==> src/rtl/arv_fetch_2.sv <==
// arv_fetch_2 : second instruction-fetch stage.
// Takes a PC from fetch 1, issues one outstanding read to instruction memory,
// and registers the returned word with its PC for decode. Flush kills any
// in-flight fetch; its response is swallowed in DRAIN.
// Optional build macro: ARV_FETCH_FAULT_EN (misaligned-PC and bus-error faults).
// ctrl_i packing: ctrl_i[1] = flush, ctrl_i[0] = stall.
module arv_fetch_2 #(
    parameter int unsigned          INSTR_W       = 32,
    parameter int unsigned          PHY_ADDR_SIZE = 32,
    parameter logic [31:0]          PC_RESET_ADDR = 32'h0000_0000,
    parameter logic [INSTR_W-1:0]   NOP_INSTR     = 32'h0000_0013
) (
    input  logic                     clk,
    input  logic                     rst,
    input  logic [1:0]               ctrl_i,
    input  logic                     f1_valid_i,
    input  logic [PHY_ADDR_SIZE-1:0] f1_i,
    output logic                     f1_ready_o,
    output logic                     imem_req_valid_o,
    output logic [PHY_ADDR_SIZE-1:0] imem_req_addr_o,
    input  logic                     imem_req_ready_i,
    input  logic                     imem_rsp_valid_i,
    input  logic [INSTR_W-1:0]       imem_rsp_data_i,
    input  logic                     imem_rsp_err_i,
    output logic                     f2_valid_o,
    output logic [PHY_ADDR_SIZE-1:0] f2_o,
    output logic [INSTR_W-1:0]       f2_instr_o,
    output logic                     f2_fault_o
);

    typedef enum logic [1:0] {
        IDLE  = 2'd0,
        REQ   = 2'd1,
        WAIT  = 2'd2,
        DRAIN = 2'd3
    } state_t;

    localparam logic [PHY_ADDR_SIZE-1:0] RST_PC = PC_RESET_ADDR[PHY_ADDR_SIZE-1:0];

    logic flush;
    logic stall;
    assign flush = ctrl_i[1];
    assign stall = ctrl_i[0];

    state_t                     state_q, state_d;
    logic [PHY_ADDR_SIZE-1:0]   addr_q, addr_d;
    logic                       kill_q, kill_d;
    logic                       req_valid_q, req_valid_d;
    logic                       f2_valid_q, f2_valid_d;
    logic [PHY_ADDR_SIZE-1:0]   f2_pc_q, f2_pc_d;
    logic [INSTR_W-1:0]         f2_instr_q, f2_instr_d;
    logic                       f2_fault_q, f2_fault_d;

    logic accept;
    logic [INSTR_W-1:0] rsp_instr;
    logic               rsp_fault;
    logic               misaligned;

`ifdef ARV_FETCH_FAULT_EN
    // A bus error replaces the word with a NOP and flags the fault.
    assign rsp_instr  = imem_rsp_err_i ? NOP_INSTR : imem_rsp_data_i;
    assign rsp_fault  = imem_rsp_err_i;
    assign misaligned = (f1_i[1:0] != 2'b00);
`else
    // Faults disabled: error and low PC bits are deliberately ignored.
    logic unused_err;
    assign unused_err = imem_rsp_err_i;
    assign rsp_instr  = imem_rsp_data_i;
    assign rsp_fault  = 1'b0;
    assign misaligned = 1'b0;
`endif

    // Accept only when idle, not flushing, and the output slot is free or draining this cycle.
    always_comb begin
        f1_ready_o = (state_q == IDLE) && !flush && (!f2_valid_q || !stall);
    end

    assign accept = f1_valid_i && f1_ready_o;

    // Next-state, request and output-slot logic; flush overrides everything else.
    always_comb begin
        state_d     = state_q;
        addr_d      = addr_q;
        kill_d      = kill_q;
        req_valid_d = req_valid_q;
        f2_valid_d  = f2_valid_q;
        f2_pc_d     = f2_pc_q;
        f2_instr_d  = f2_instr_q;
        f2_fault_d  = f2_fault_q;

        // Decode takes the slot whenever it is not stalled.
        if (f2_valid_q && !stall) begin
            f2_valid_d = 1'b0;
        end

        case (state_q)
            IDLE: begin
                if (accept) begin
                    if (misaligned) begin
                        // No memory access; fault goes straight to the slot.
                        f2_valid_d = 1'b1;
                        f2_pc_d    = f1_i;
                        f2_instr_d = NOP_INSTR;
                        f2_fault_d = 1'b1;
                    end else begin
                        addr_d      = f1_i;
                        req_valid_d = 1'b1;
                        state_d     = REQ;
                    end
                end
            end
            REQ: begin
                // A request once raised must complete; a flush only marks it dead.
                if (flush) begin
                    kill_d = 1'b1;
                end
                if (imem_req_ready_i) begin
                    req_valid_d = 1'b0;
                    kill_d      = 1'b0;
                    state_d     = (kill_q || flush) ? DRAIN : WAIT;
                end
            end
            WAIT: begin
                if (flush) begin
                    // Response arriving with the flush is simply dropped.
                    state_d = imem_rsp_valid_i ? IDLE : DRAIN;
                end else if (imem_rsp_valid_i) begin
                    f2_valid_d = 1'b1;
                    f2_pc_d    = addr_q;
                    f2_instr_d = rsp_instr;
                    f2_fault_d = rsp_fault;
                    state_d    = IDLE;
                end
            end
            DRAIN: begin
                if (imem_rsp_valid_i) begin
                    state_d = IDLE;
                end
            end
            default: begin
                state_d = IDLE;
            end
        endcase

        if (flush) begin
            f2_valid_d = 1'b0;
        end
    end

    // State and output registers with synchronous reset.
    always_ff @(posedge clk) begin
        if (rst) begin
            state_q     <= IDLE;
            addr_q      <= RST_PC;
            kill_q      <= 1'b0;
            req_valid_q <= 1'b0;
            f2_valid_q  <= 1'b0;
            f2_pc_q     <= RST_PC;
            f2_instr_q  <= NOP_INSTR;
            f2_fault_q  <= 1'b0;
        end else begin
            state_q     <= state_d;
            addr_q      <= addr_d;
            kill_q      <= kill_d;
            req_valid_q <= req_valid_d;
            f2_valid_q  <= f2_valid_d;
            f2_pc_q     <= f2_pc_d;
            f2_instr_q  <= f2_instr_d;
            f2_fault_q  <= f2_fault_d;
        end
    end

    assign imem_req_valid_o = req_valid_q;
    assign imem_req_addr_o  = addr_q;
    assign f2_valid_o       = f2_valid_q;
    assign f2_o             = f2_pc_q;
    assign f2_instr_o       = f2_instr_q;
    assign f2_fault_o       = f2_fault_q;

endmodule

==> config.mk <==
export PLATFORM = asap7
export DESIGN_NAME = arv_fetch_2
export DESIGN_NICKNAME = d
export VERILOG_FILES = /design/src/rtl/arv_fetch_2.sv
export SDC_FILE = /design/constraint.sdc
export NUM_CORES = 1
export LEC_CHECK = 0
export BUFFER_PORTS_ARGS = -buffer_cell BUFx2_ASAP7_75t_R
export CORE_MARGIN = 1.2
export CORE_UTILIZATION = 51
export CORNER = TC
export DETAILED_ROUTE_END_ITERATION = 6
export HOLD_SLACK_MARGIN = 15.0
export PLACE_DENSITY_LB_ADDON = 0.12
export SETUP_SLACK_MARGIN = 30.0
export SKIP_LAST_GASP = 1
export SYNTH_ARGS = -nofsm -noshare
export SYNTH_HDL_FRONTEND = slang
export SYNTH_SLANG_ARGS = --single-unit
==> constraint.sdc <==
# times in ps, capacitances in fF
create_clock -name clk -period 250 [get_ports clk]
set_clock_uncertainty 10 [all_clocks]
set_input_delay 12.5 -clock clk [delete_from_list [all_inputs] [get_ports clk]]
set_output_delay 12.5 -clock clk [all_outputs]
set_load 2 [all_outputs]
# Word-level counts from Yosys, hierarchy flattened
# Cells that the tools add are included.
# W data, S select, Z words.
dict set report op_classes {
  n_mux 15
  eq_ne 5
  reduce_logical 18
  n_bitwise 1
}
# cell n
set op_table {}
lappend op_table {{$mux W2} 5}
lappend op_table {{$mux W1} 8}
lappend op_table {{$pmux W2 S4} 1}
lappend op_table {{$reduce_and A2 Y1} 3}
lappend op_table {{$reduce_and A3 Y1} 2}
lappend op_table {{$eq A2 B2 Y1 const B} 2}
lappend op_table {{$logic_and A1 B1 Y1} 4}
lappend op_table {{$ne A2 B2 Y1 const B} 2}
lappend op_table {{$reduce_bool A2 Y1} 2}
lappend op_table {{$logic_not A1 Y1} 3}
lappend op_table {{$eq A2 B1 Y1 const B} 1}
lappend op_table {{$logic_not A2 Y1} 1}
lappend op_table {{$logic_or A1 B1 Y1} 2}
lappend op_table {{$pmux W1 S2} 1}
lappend op_table {{$reduce_or A2 Y1} 1}
lappend op_table {{$not A1 Y1} 1}
dict set report totals {
  in_bits 72
  reg_bits 101
}

# Longest topological paths before layout
# Gate-level depths: netlist (run 1).
dict set report logic_depth {
  ltp_word 6
  mapped_depth 6
  ltp_nobuf 4
}

# Worst setup path after synthesis (run 1)
# Ideal clock, no wire load.
dict set report synth_timing {
  path_type {register to register}
  startpoint {reg state_q[0]}
  endpoint {reg f2_pc_q[0] (netlist: f2_o[0])}
  required_ps 219.9
  setup_slack_ps 9.9
  arrival_ps 209.9
  synth_period_minus_slack_ps 240.1
  stages_incl_launch_ff 7
  cell_sequence {DFFHQNx1 -> INVx2 -> OR4x2 -> BUFx12f -> BUFx12f -> NAND2x1 -> OA211x2}
}
dict set report synth_via {
  elab_chain_len 2
}
# item line_no
set synth_lines {}
lappend synth_lines {{start, declared} 45} ;# state_t state_q, state_d;
lappend synth_lines {{start signal, assigned} 162} ;# state_q <= state_d;
lappend synth_lines {{$eq A2 B2 Y1} 96} ;# case (state_q)
lappend synth_lines {{$reduce_and A3 Y1 (no line)} --}
lappend synth_lines {{end signal, assigned} 167} ;# f2_pc_q <= f2_pc_d;
lappend synth_lines {{end, declared} 50} ;# logic [PHY_ADDR_SIZE-1:0] f2_pc_q, f2_pc_d;
# Every way passes these cells.
# A chain may end at the register's enable or synchronous reset.

# Worst setup path in the final report (run 1)
dict set report layout_timing {
  startpoint {reg state_q[0]}
  endpoint {reg f2_pc_q[15] (netlist: f2_o[15])}
}
# The elaborated chain is that of the path after synthesis.

==> impl_results.md, run 1 <==
* Outcome: finished with violations
* Violated checks: negative setup slack
* Drt first pass iters at 4
* Post-DP HPWL at 934 um
* Worst rel slew slack at 0.292
* Clk sinks at approximately 100
* Worst Path Max Fanout at 16
* Syn nets at 529
* IO buf count at ~170
* R2r setup slk at -7 ps
* Commonest non-fill, non-tap cells in the layout: BUFx2 (437), DFFHQNx1 (101), INVx1 (100)
* Top-area cell type share of the netlist area at 0.484
* Hold Crit Class: primary input to flip-flop
* Dpl ws at 2.94 ps
* Worst Slack Setup Final at -7.05 ps
* Cell taking the most area after synthesis: DFFHQNx1
* Crit. End Element: flip-flop
* CORE AREA at about 110 um^2
* I/O pins at 172
* Synth Instances at roughly 460
* Routability Congestion at roughly 0.55
* Critical Path Start: state_q[0]
* Syn avg cell area at about 0.13 um^2
* RSZ-0062 raised after global routing: yes
* WL M4 at 191 um
* Syn. warnings at 1
* Num rows at 39
* Root Buffer: BUFx4
* Fillers at 414
* Clk Latency, worst-skew pair at between 60 and 70 ps
* Post-DR wirelength/cell at about 1.9 um
* CTS tree: done
* NumNets Final at 971
* Die Span X at between 10 and 15 um
* Clock Pin Slew Worst Setup and Hold Paths at around 28 ps
* Syn Std Cell Area at just over 60 um^2
* Die height at about 13 um
* CTS H-tree lvls at 3
* FF-to-FF Start: state_q[0]
* Die area at around 180 um^2
* Critical Path AT at 300 ps
* Setup TNS after final layout at -72.3 ps
* Vias at a little over 6000
* Total track usage at 0.105
* M2 Routed Length at a little over 600 um
* Post-route ant nets at 0
* Final Hold Fails at 0
* Gr ovfl total at 0
* Via density at 6.19
* Global-route wire length before repair at roughly 2400 um
* Area Overhead vs Synth at 59.0%
* Seq/Total Area, Yosys at 0.484
* #FFs+latches synth at just over 100
* Endpoints failing setup at 36
* Antenna diodes at 0
* Power, Total at about 1100 uW
* CTS Buf Count at 9
* Share of cells above drive strength 1 at 0.655
* Number of global-route vias before repair at 5128
* Finished Layout Cells at ~980
* Pwr per Cell Area at 10900 mW/mm^2
* Max-cap violations at 0
* CP required at between 200 and 300 ps
* DRT Wirelength at roughly 1900 um
* End point of the critical path: f2_o[15]
* Critical path class: flip-flop to flip-flop
* Leading cell type in the layout, fill and taps excluded: BUFx2
* Final period utilization at 1.03
* Starting DRT DRC Count at 107
* Synth cell types at 21
* Max Clk Rate at between 3 and 4 GHz
* Synth top area cells: DFFHQNx1 (48%), OA211x2 (18%), NAND2x1 (9.2%), INVx1 (7.3%), AO21x1 (5.6%)
* Worst vdd ir at between 6 and 7 mV
* Initial Util at 0.532
* DP Cell Count at a little under 700
* Leakage at 0.0994 uW
* Worst R2R End: f2_o[15]
* Critical Path Start Type: flip-flop
* Largest net degree at the start of global routing at 96
* CTS Buffer Depth at 2
* Post-route DRC at 0
* Actual slew at the worst max-slew pin at around 230 ps
* FF-to-FF path depth at 7
* Final min period at about 260 ps
* WL M3 at 959 um
* Pins over their slew limit at 0
## cells in the mapped netlist, drive strengths merged
| library cell | number |
|---|---|
| AOI21 | 1 |
| NAND2 | 65 |
| INV | 104 |
| BUF | 36 |
| AO32 | 2 |
| AND2 | 4 |
| OR4 | 1 |
| OR3 | 1 |
| AND3 | 1 |
| DFFHQN | 101 |
| OR2 | 4 |
| AOI221 | 2 |
| TIELO | 1 |
| AO21 | 39 |
| OA211 | 95 |
## cells by family (layout without fill, tap and decap cells)
group,Yosys count,count (layout),synth area share
flip-flops,101,101,0.484
AO/OA/AOI/OAI,139,139,0.251
AND/OR/NAND/NOR,76,76,0.111
buffers and inverters,140,587,0.154
other,1,1,0.000719
## flip-flops by register name (all words and copies together), names as in the netlist
name              flops
f2_instr_o           32
f2_o                 32
f2_valid_o            1
state_q               2
kill_q                1
imem_req_addr_o      32
imem_req_valid_o      1
## worst max-delay path, cell delays in order (launching register included)
cell and delay [ps]:
DFFHQNx1 58, BUFx3 22, INVx2 7, OR4x2 49, BUFx12f 26, BUFx12f 22, NAND2x1 14, OA211x2 29
## repair_timing
action                                 CTS  global route
endpoints found under the hold margin   69            67
hold buffers                           143           123
pin swaps                                2             4
setup endpoints to repair               94            99
resized for setup                       27            14
setup buffers                            4             1
cloned                                   7             3
## layer usage
metal  share of wire  up-vias  GRT usage
M1                 -     2362          -
M2              0.32     3141      0.209
M3              0.51      446      0.211
M4              0.10      125     0.0419
M5             0.060        0     0.0507
M6                 0        0          0
M7                 0        -          0
## power by group
part	internal, uW	leakage, uW	switching [uW]
clock	102	0.00188	159
combinational	156	0.0752	112
sequential	512	0.0223	10.7
## area by class of cell
type | instances | area [um^2] | share of cell area
clock buffer | 13 | 1.39 | 0.0143
timing repair buffer | 467 | 36.6 | 0.379
multi-input combinational | 215 | 22.1 | 0.229
tap | 78 | 2.27 | 0.0235
clock inverter | 3 | 0.219 | 0.00226
sequential | 101 | 29.5 | 0.304
inverter | 104 | 4.61 | 0.0476
tie | 1 | 0.0437 | 0.000452
## worst min path at each step
stage,startpoint,cells after the start,slack (ps),to
after floorplan,imem_req_ready_i,1,6,kill_q
after global placement,rst,2,28,imem_req_valid_o
after detailed placement,imem_req_ready_i,2,28,kill_q
after CTS,f1_valid_i,4,-5,state_q[0]
after global routing,imem_rsp_data_i[24],5,15,f2_instr_o[24]
final,rst,6,18,imem_req_valid_o
## per-stage QoR
stage          hold WS, ps  area (um^2)   util
5_1_grt               15.1         96.7  0.846
6_report              17.9         96.7  0.846
2_1_floorplan         5.83         61.1      -
3_3_place_gp          27.8         72.7  0.636
4_1_cts              -4.60         87.0  0.761
3_5_place_dp          28.3         72.7  0.636
No activity file was read; power rests on OpenSTA's default activity.
==> run 2, diff against run 1 <==
==> constraint.sdc (replaced) <==
# times in ps, capacitances in fF
create_clock -name clk -period 250 [get_ports clk]
set_clock_uncertainty 10 [all_clocks]
set_input_delay 12.5 -clock clk [delete_from_list [all_inputs] [get_ports clk]]
set_output_delay 12.5 -clock clk [all_outputs]
set_load 5 [all_outputs]
==> impl_results.md, run 2 (synthesis results as in run 1) <==
* Drt first pass iters at 4 (unchanged)
* Util after Layout at 0.847 (was 0.846)
* Register area at 29.5 um^2 (unchanged)
* FF-to-FF Start: state_q[0] (unchanged)
* Fillers at 417 (was 414)
* Routability Congestion at 0.549 (unchanged)
* Cell mode on critical path: BUFx12f (unchanged)
* Final period utilization at 1.02 (was 1.03)
* Worst vdd ir at 6.62 mV (was 6.35 mV)
* Critical Path AT at 300 ps (about the same)
* Final instance area at 96.8 um^2 (was 96.7 um^2)
* Critical Path Start: state_q[0] (unchanged)
* Num rows at 39 (unchanged)
* CP top delay family: buffers and inverters (unchanged)
* Pins over their slew limit at 0 (unchanged)
* Leading cell type in the layout, fill and taps excluded: BUFx2 (unchanged)
* Hold Crit Class: primary input to flip-flop (unchanged)
* Max Clk Rate at 3.91 GHz (was 3.89 GHz)
* Vias at 6032 (was 6074)
* Actual slew at the worst max-slew pin at 139 ps (was 227 ps)
* CTS Buf Count at 9 (unchanged)
* RSZ-0062 raised after global routing: yes (unchanged)
* Violated checks: negative setup slack (unchanged)
* Endpoints failing setup at 31 (was 36)
* Share of cells above drive strength 1 at 0.654 (was 0.655)
* End point of the critical path: f2_o[20] (was f2_o[15])
* NumNets Final at 972 (was 971)
* R2r setup slk at -6 ps (was -7 ps)
* Pwr per Cell Area at 11100 mW/mm^2 (was 10900 mW/mm^2)
* Global-route wire length before repair at 2410 um (was 2420 um)
* Slowest CP cell: DFFHQNx1 (unchanged)
* Post-route DRC at 0 (unchanged)
* Largest net degree at the start of global routing at 96 (unchanged)
* Slowest cell delay on critical path at 58 ps (about the same)
* Cell count along the critical path at 7 (unchanged)
* Die area at 177 um^2 (unchanged)
* Clock Pin Slew Worst Setup and Hold Paths at 28 ps (about the same)
* CTS H-tree lvls at 3 (unchanged)
* Number of global-route vias before repair at 5132 (was 5128)
* DP Area at 72.7 um^2 (unchanged)
* Critical Path Start Type: flip-flop (unchanged)
* I/O pins at 172 (unchanged)
* Crit. End Element: flip-flop (unchanged)
* FF-to-FF path depth at 7 (unchanged)
* Outcome: finished with violations (unchanged)
* Worst Path Max Fanout at 16 (unchanged)
* Die height at 13.3 um (unchanged)
* Initial Util at 0.532 (unchanged)
* Worst R2R End: f2_o[20] (was f2_o[15])
* Antenna diodes at 0 (unchanged)
* Via density at 6.14 (was 6.19)
* Starting DRT DRC Count at 115 (was 107)
* Max-cap violations at 0 (unchanged)
* Final min period at 256 ps (was 257 ps)
* Multi-input gate area at 22.1 um^2 (unchanged)
* Clk sinks at 101 (unchanged)
* Worst Slack Setup Final at -5.65 ps (was -7.05 ps)
* CTS tree: done (unchanged)
* CORE AREA at 114 um^2 (unchanged)
* Worst rel slew slack at 0.566 (was 0.292)
* Area Overhead vs Synth at 59.0% (about the same)
* Gr ovfl total at 0 (unchanged)
* CTS Buffer Depth at 2 (unchanged)
* IO buf count at 169 (unchanged)
* Total track usage at 0.104 (was 0.105)
* Leakage at 0.0993 uW (was 0.0994 uW)
* DRT Wirelength at 1860 um (was 1870 um)
* Critical path class: flip-flop to flip-flop (unchanged)
* Post-DR wirelength/cell at 1.89 um (was 1.91 um)
* Final Hold Fails at 0 (unchanged)
* Worst path bufs/invs at 4 (unchanged)
* Post-route ant nets at 0 (unchanged)
* Commonest non-fill, non-tap cells in the layout: BUFx2 (439), INVx1 (101), DFFHQNx1 (101) (was BUFx2 (437), DFFHQNx1 (101), INVx1 (100))
* Die Span X at 13.3 um (unchanged)
* Root Buffer: BUFx4 (unchanged)
* Post-DP HPWL at 934 um (unchanged)
* Cells along the critical path: BUFx3 -> INVx2 -> OR4x2 -> BUFx12f -> BUFx12f -> NAND2x1 -> OA211x2 (unchanged)
* CP required at 294 ps (was 293 ps)
* Clk Latency, worst-skew pair at 66 ps (was 65 ps)
## run 2: cell types whose count changed in the layout (fill, tap and decap cells not counted)
cell / previous run / this run
BUFx3: 5 / 4
INVx1: 100 / 101
BUFx2: 437 / 439
INVx2: 4 / 3
## run 2: final cells by class
type,instances,share of cell area
repair buffers,468,0.379
multi-input cells,215,0.228
well taps,78,0.0235
tie cells,1,0.000452
inverters,104,0.0475
clock inverters,3,0.00226
clock buffers,13,0.0143
flip-flops and latches,101,0.304
## run 2: worst min-delay path: cells and delay by family
family / cells / cell delay (ps)
compound gates: 1 / 11
buf+inv: 4 / 71
## run 2: metal layers
metal  vias to the layer above  wire length (um)  track usage
M1                        2364                 -            -
M2                        3072               603        0.211
M3                         467               957        0.210
M4                         129               185       0.0397
M5                           0               110       0.0507
M6                           0                 0            0
M7                           -                 0            0
## run 2: repair_timing
item,in CTS,in global routing
resized for setup,30,10
hold endpoints to repair,69,67
gates cloned,7,3
setup buffers,4,1
pin swaps,2,4
hold buffers,143,124
setup endpoints to repair,94,98
## run 2: per-stage QoR
step / TNS [ps] / hold slack, ps / instances / setup WS, ps / total power (uW)
finish: -86.9 / 3.30 / 983 / -5.65 / 1080
global route: -551 / 0.870 / 983 / -13.1 / 1110
CTS: -11.4 / -4.60 / 855 / -1.84 / 1040
global placement: 0 / 27.8 / 685 / 5.54 / 743
floorplan: 0 / 5.83 / 457 / 9.87 / 696
detailed placement: 0 / 28.3 / 685 / 2.94 / 745
## run 2: worst min-delay path by stage
| stage | from | end | slack [ps] | cells after the start |
|---|---|---|---|---|
| 4_1_cts | f1_valid_i | state_q[0] | -5 | 4 |
| 3_3_place_gp | rst | imem_req_valid_o | 28 | 2 |
| 6_report | rst | imem_req_valid_o | 3 | 5 |
| 2_1_floorplan | imem_req_ready_i | kill_q | 6 | 1 |
| 3_5_place_dp | imem_req_ready_i | kill_q | 28 | 2 |
| 5_1_grt | rst | imem_req_valid_o | 0.9 | 5 |
## run 2: report_power, final
part / internal, uW / switching, uW
Clock: 102 / 159
Sequential: 512 / 10.6
Combinational: 156 / 139
==> run 3, diff against run 2 <==
--- a/config.mk
+++ b/config.mk
@@ -6,9 +6,10 @@
 export NUM_CORES = 1
 export LEC_CHECK = 0
 export BUFFER_PORTS_ARGS = -buffer_cell BUFx2_ASAP7_75t_R
-export CORE_MARGIN = 1.2
+export CORE_MARGIN = 1
 export CORE_UTILIZATION = 51
 export CORNER = TC
+export CTS_CLUSTER_DIAMETER = 15
 export DETAILED_ROUTE_END_ITERATION = 6
 export HOLD_SLACK_MARGIN = 15.0
 export PLACE_DENSITY_LB_ADDON = 0.12
==> impl_results.md, run 3 (synthesis results as in run 1) <==
* Worst path bufs/invs at 4 (unchanged)
* RSZ-0062 raised after global routing: yes (unchanged)
* Antenna diodes at 0 (unchanged)
* DRT Wirelength at 1820 um (was 1860 um)
* Critical path class: flip-flop to flip-flop (unchanged)
* Reg power frac at 0.468 (was 0.484)
* FF-to-FF Start: state_q[0] (unchanged)
* Combinational share of power at 0.267 (was 0.274)
* DP Area at 72.8 um^2 (was 72.7 um^2)
* Critical Path Start: state_q[0] (unchanged)
* Area Overhead vs Synth at 60.9% (was 59.0%)
* CP top delay family: buffers and inverters (unchanged)
* M2 Routed Length at 590 um (was 603 um)
* Dpl ws at 0.300 ps (was 2.94 ps)
* Endpoints failing setup at 48 (was 31)
* Starting DRT DRC Count at 125 (was 115)
* CTS Buf Count at 9 (unchanged)
* Actual slew at the worst max-slew pin at 97.4 ps (was 139 ps)
* Share of cells above drive strength 1 at 0.655 (was 0.654)
* Leading cell type in the layout, fill and taps excluded: BUFx2 (unchanged)
* Gr ovfl total at 0 (unchanged)
* Die area at 167 um^2 (was 177 um^2)
* Commonest non-fill, non-tap cells in the layout: BUFx2 (435), INVx1 (101), DFFHQNx1 (101) (was BUFx2 (439), INVx1 (101), DFFHQNx1 (101))
* Clk Latency, worst-skew pair at 66 ps (about the same)
* IO buf count at 169 (unchanged)
* CTS Buffer Depth at 2 (unchanged)
* Initial Util at 0.519 (was 0.532)
* NumNets Final at 972 (unchanged)
* R2r setup slk at -8 ps (was -6 ps)
* Pwr per Cell Area at 11400 mW/mm^2 (was 11100 mW/mm^2)
* Worst vdd ir at 7.97 mV (was 6.62 mV)
* Hold Path Cell Cnt at 5 (unchanged)
* Critical Path Start Type: flip-flop (unchanged)
* Switch share at 0.276 (was 0.286)
* Hold Crit Class: primary input to flip-flop (unchanged)
* Largest net degree at the start of global routing at 86 (was 96)
* CP required at 294 ps (about the same)
* End point of the critical path: f2_instr_o[30] (was f2_o[20])
* Drt first pass iters at 3 (was 4)
* Worst rel slew slack at 0.696 (was 0.566)
* Post-route ant nets at 0 (unchanged)
* Via density at 6.16 (was 6.14)
* Number of global-route vias before repair at 5163 (was 5132)
* Sw Pwr at 308 uW (about the same)
* Clock Pin Slew Worst Setup and Hold Paths at 29 ps (was 28 ps)
* Post-DR wirelength/cell at 1.85 um (was 1.89 um)
* Crit. End Element: flip-flop (unchanged)
* Critical Path AT at 301 ps (was 300 ps)
* FF-to-FF path depth at 7 (unchanged)
* Final period utilization at 1.03 (was 1.02)
* Final instance area at 97.9 um^2 (was 96.8 um^2)
* Worst Slack Setup Final at -7.68 ps (was -5.65 ps)
* Total track usage at 0.111 (was 0.104)
* Routability Congestion at 0.523 (was 0.549)
* CTS tree: done (unchanged)
* Max Clk Rate at 3.88 GHz (was 3.91 GHz)
* Die height at 12.9 um (was 13.3 um)
* WL M3 at 942 um (was 957 um)
* Slowest CP cell: DFFHQNx1 (unchanged)
* Slowest cell delay on critical path at 57 ps (was 58 ps)
* Vias at 6063 (was 6032)
* Final Hold Fails at 0 (unchanged)
* Cell mode on critical path: BUFx12f (unchanged)
* Max-cap violations at 0 (unchanged)
* Highest metal used: M5 (unchanged)
* Worst R2R End: f2_instr_o[30] (was f2_o[20])
* Clk pwr share at 0.265 (was 0.242)
* Final min period at 258 ps (was 256 ps)
* CORE AREA at 117 um^2 (was 114 um^2)
* Post-route DRC at 0 (unchanged)
* CTS H-tree lvls at 3 (unchanged)
* Num rows at 40 (was 39)
* Power, Total at 1120 uW (was 1080 uW)
* Clk sinks at 101 (unchanged)
* Leakage at 0.102 uW (was 0.0993 uW)
* Outcome: finished with violations (unchanged)
* WL M4 at 186 um (was 185 um)
* Internal Pwr Total at 808 uW (was 770 uW)
* Die Span X at 12.9 um (was 13.3 um)
* Post-DP HPWL at 874 um (was 934 um)
* Cells along the critical path: BUFx3 -> INVx2 -> OR4x2 -> BUFx12f -> BUFx12f -> NAND2x1 -> OA211x2 (unchanged)
* Violated checks: negative setup slack (unchanged)
* Pins over their slew limit at 0 (unchanged)
* Cell count along the critical path at 7 (unchanged)
* Root Buffer: BUFx4 (unchanged)
* Worst Path Max Fanout at 16 (unchanged)
* Global-route wire length before repair at 2400 um (was 2410 um)
* I/O pins at 172 (unchanged)
[run 3: cell types whose count changed in the layout (fill, tap and decap cells not counted), sizes merged]
cell,delta
INV,-1
[run 3: metrics by stage]
step | utilization | hold slack, ps | setup TNS [ps] | std cells
final | 0.835 | 17.0 | -151 | 984
after global routing | 0.835 | 14.6 | -652 | 984
after floorplan | - | 5.83 | 0 | 457
after global placement | 0.621 | 27.5 | 0 | 684
after CTS | 0.753 | -4.74 | -35.5 | 861
after detailed placement | 0.621 | 27.6 | 0 | 684
[run 3: layout make-up]
class,instances,area (um^2)
flip-flops and latches,101,29.5
repair buffers,468,37.5
clock buffers,13,1.75
multi-input cells,215,22.1
tie cells,1,0.0437
fillers,455,19.3
clock inverters,2,0.146
well taps,80,2.33
inverters,104,4.59
[run 3: worst min-delay path by stage]
stage                          start             endpoint  slack (ps)
global route                f1_i[13]  imem_req_addr_o[13]          15
detailed placement               rst     imem_req_valid_o          28
finish                      f1_i[13]  imem_req_addr_o[13]          17
global placement                 rst     imem_req_valid_o          28
CTS                 imem_req_ready_i     imem_req_valid_o          -5
floorplan           imem_req_ready_i               kill_q           6
[run 3: worst register-to-register path, delay by kind of cell (launching register included)]
family,cells,stage delay [ps]
buf+inv,4,84
simple gates,2,66
compound gates,1,30
flops,1,57
[run 3: metal layers]
metal,track usage,vias up
M1,-,2363
M2,0.237,3123
M3,0.221,464
M4,0.0354,113
M5,0.0514,0
M6,0,0
M7,0,-
[run 3: repair_timing]
item,in CTS,in global routing
hold endpoints to repair,72,66
setup endpoints to repair,96,99
gates cloned,7,1
hold buffers,145,121
gates resized for setup,28,5
setup buffers,10,1
pin swaps,4,8
[run 3: power groups by stage]
stage	clock network, uW	logic [uW]	registers [uW]
detailed placement	0	200	543
floorplan	0	153	543
global route	306	310	523
global placement	0	199	543
finish	295	298	522
CTS	294	258	522
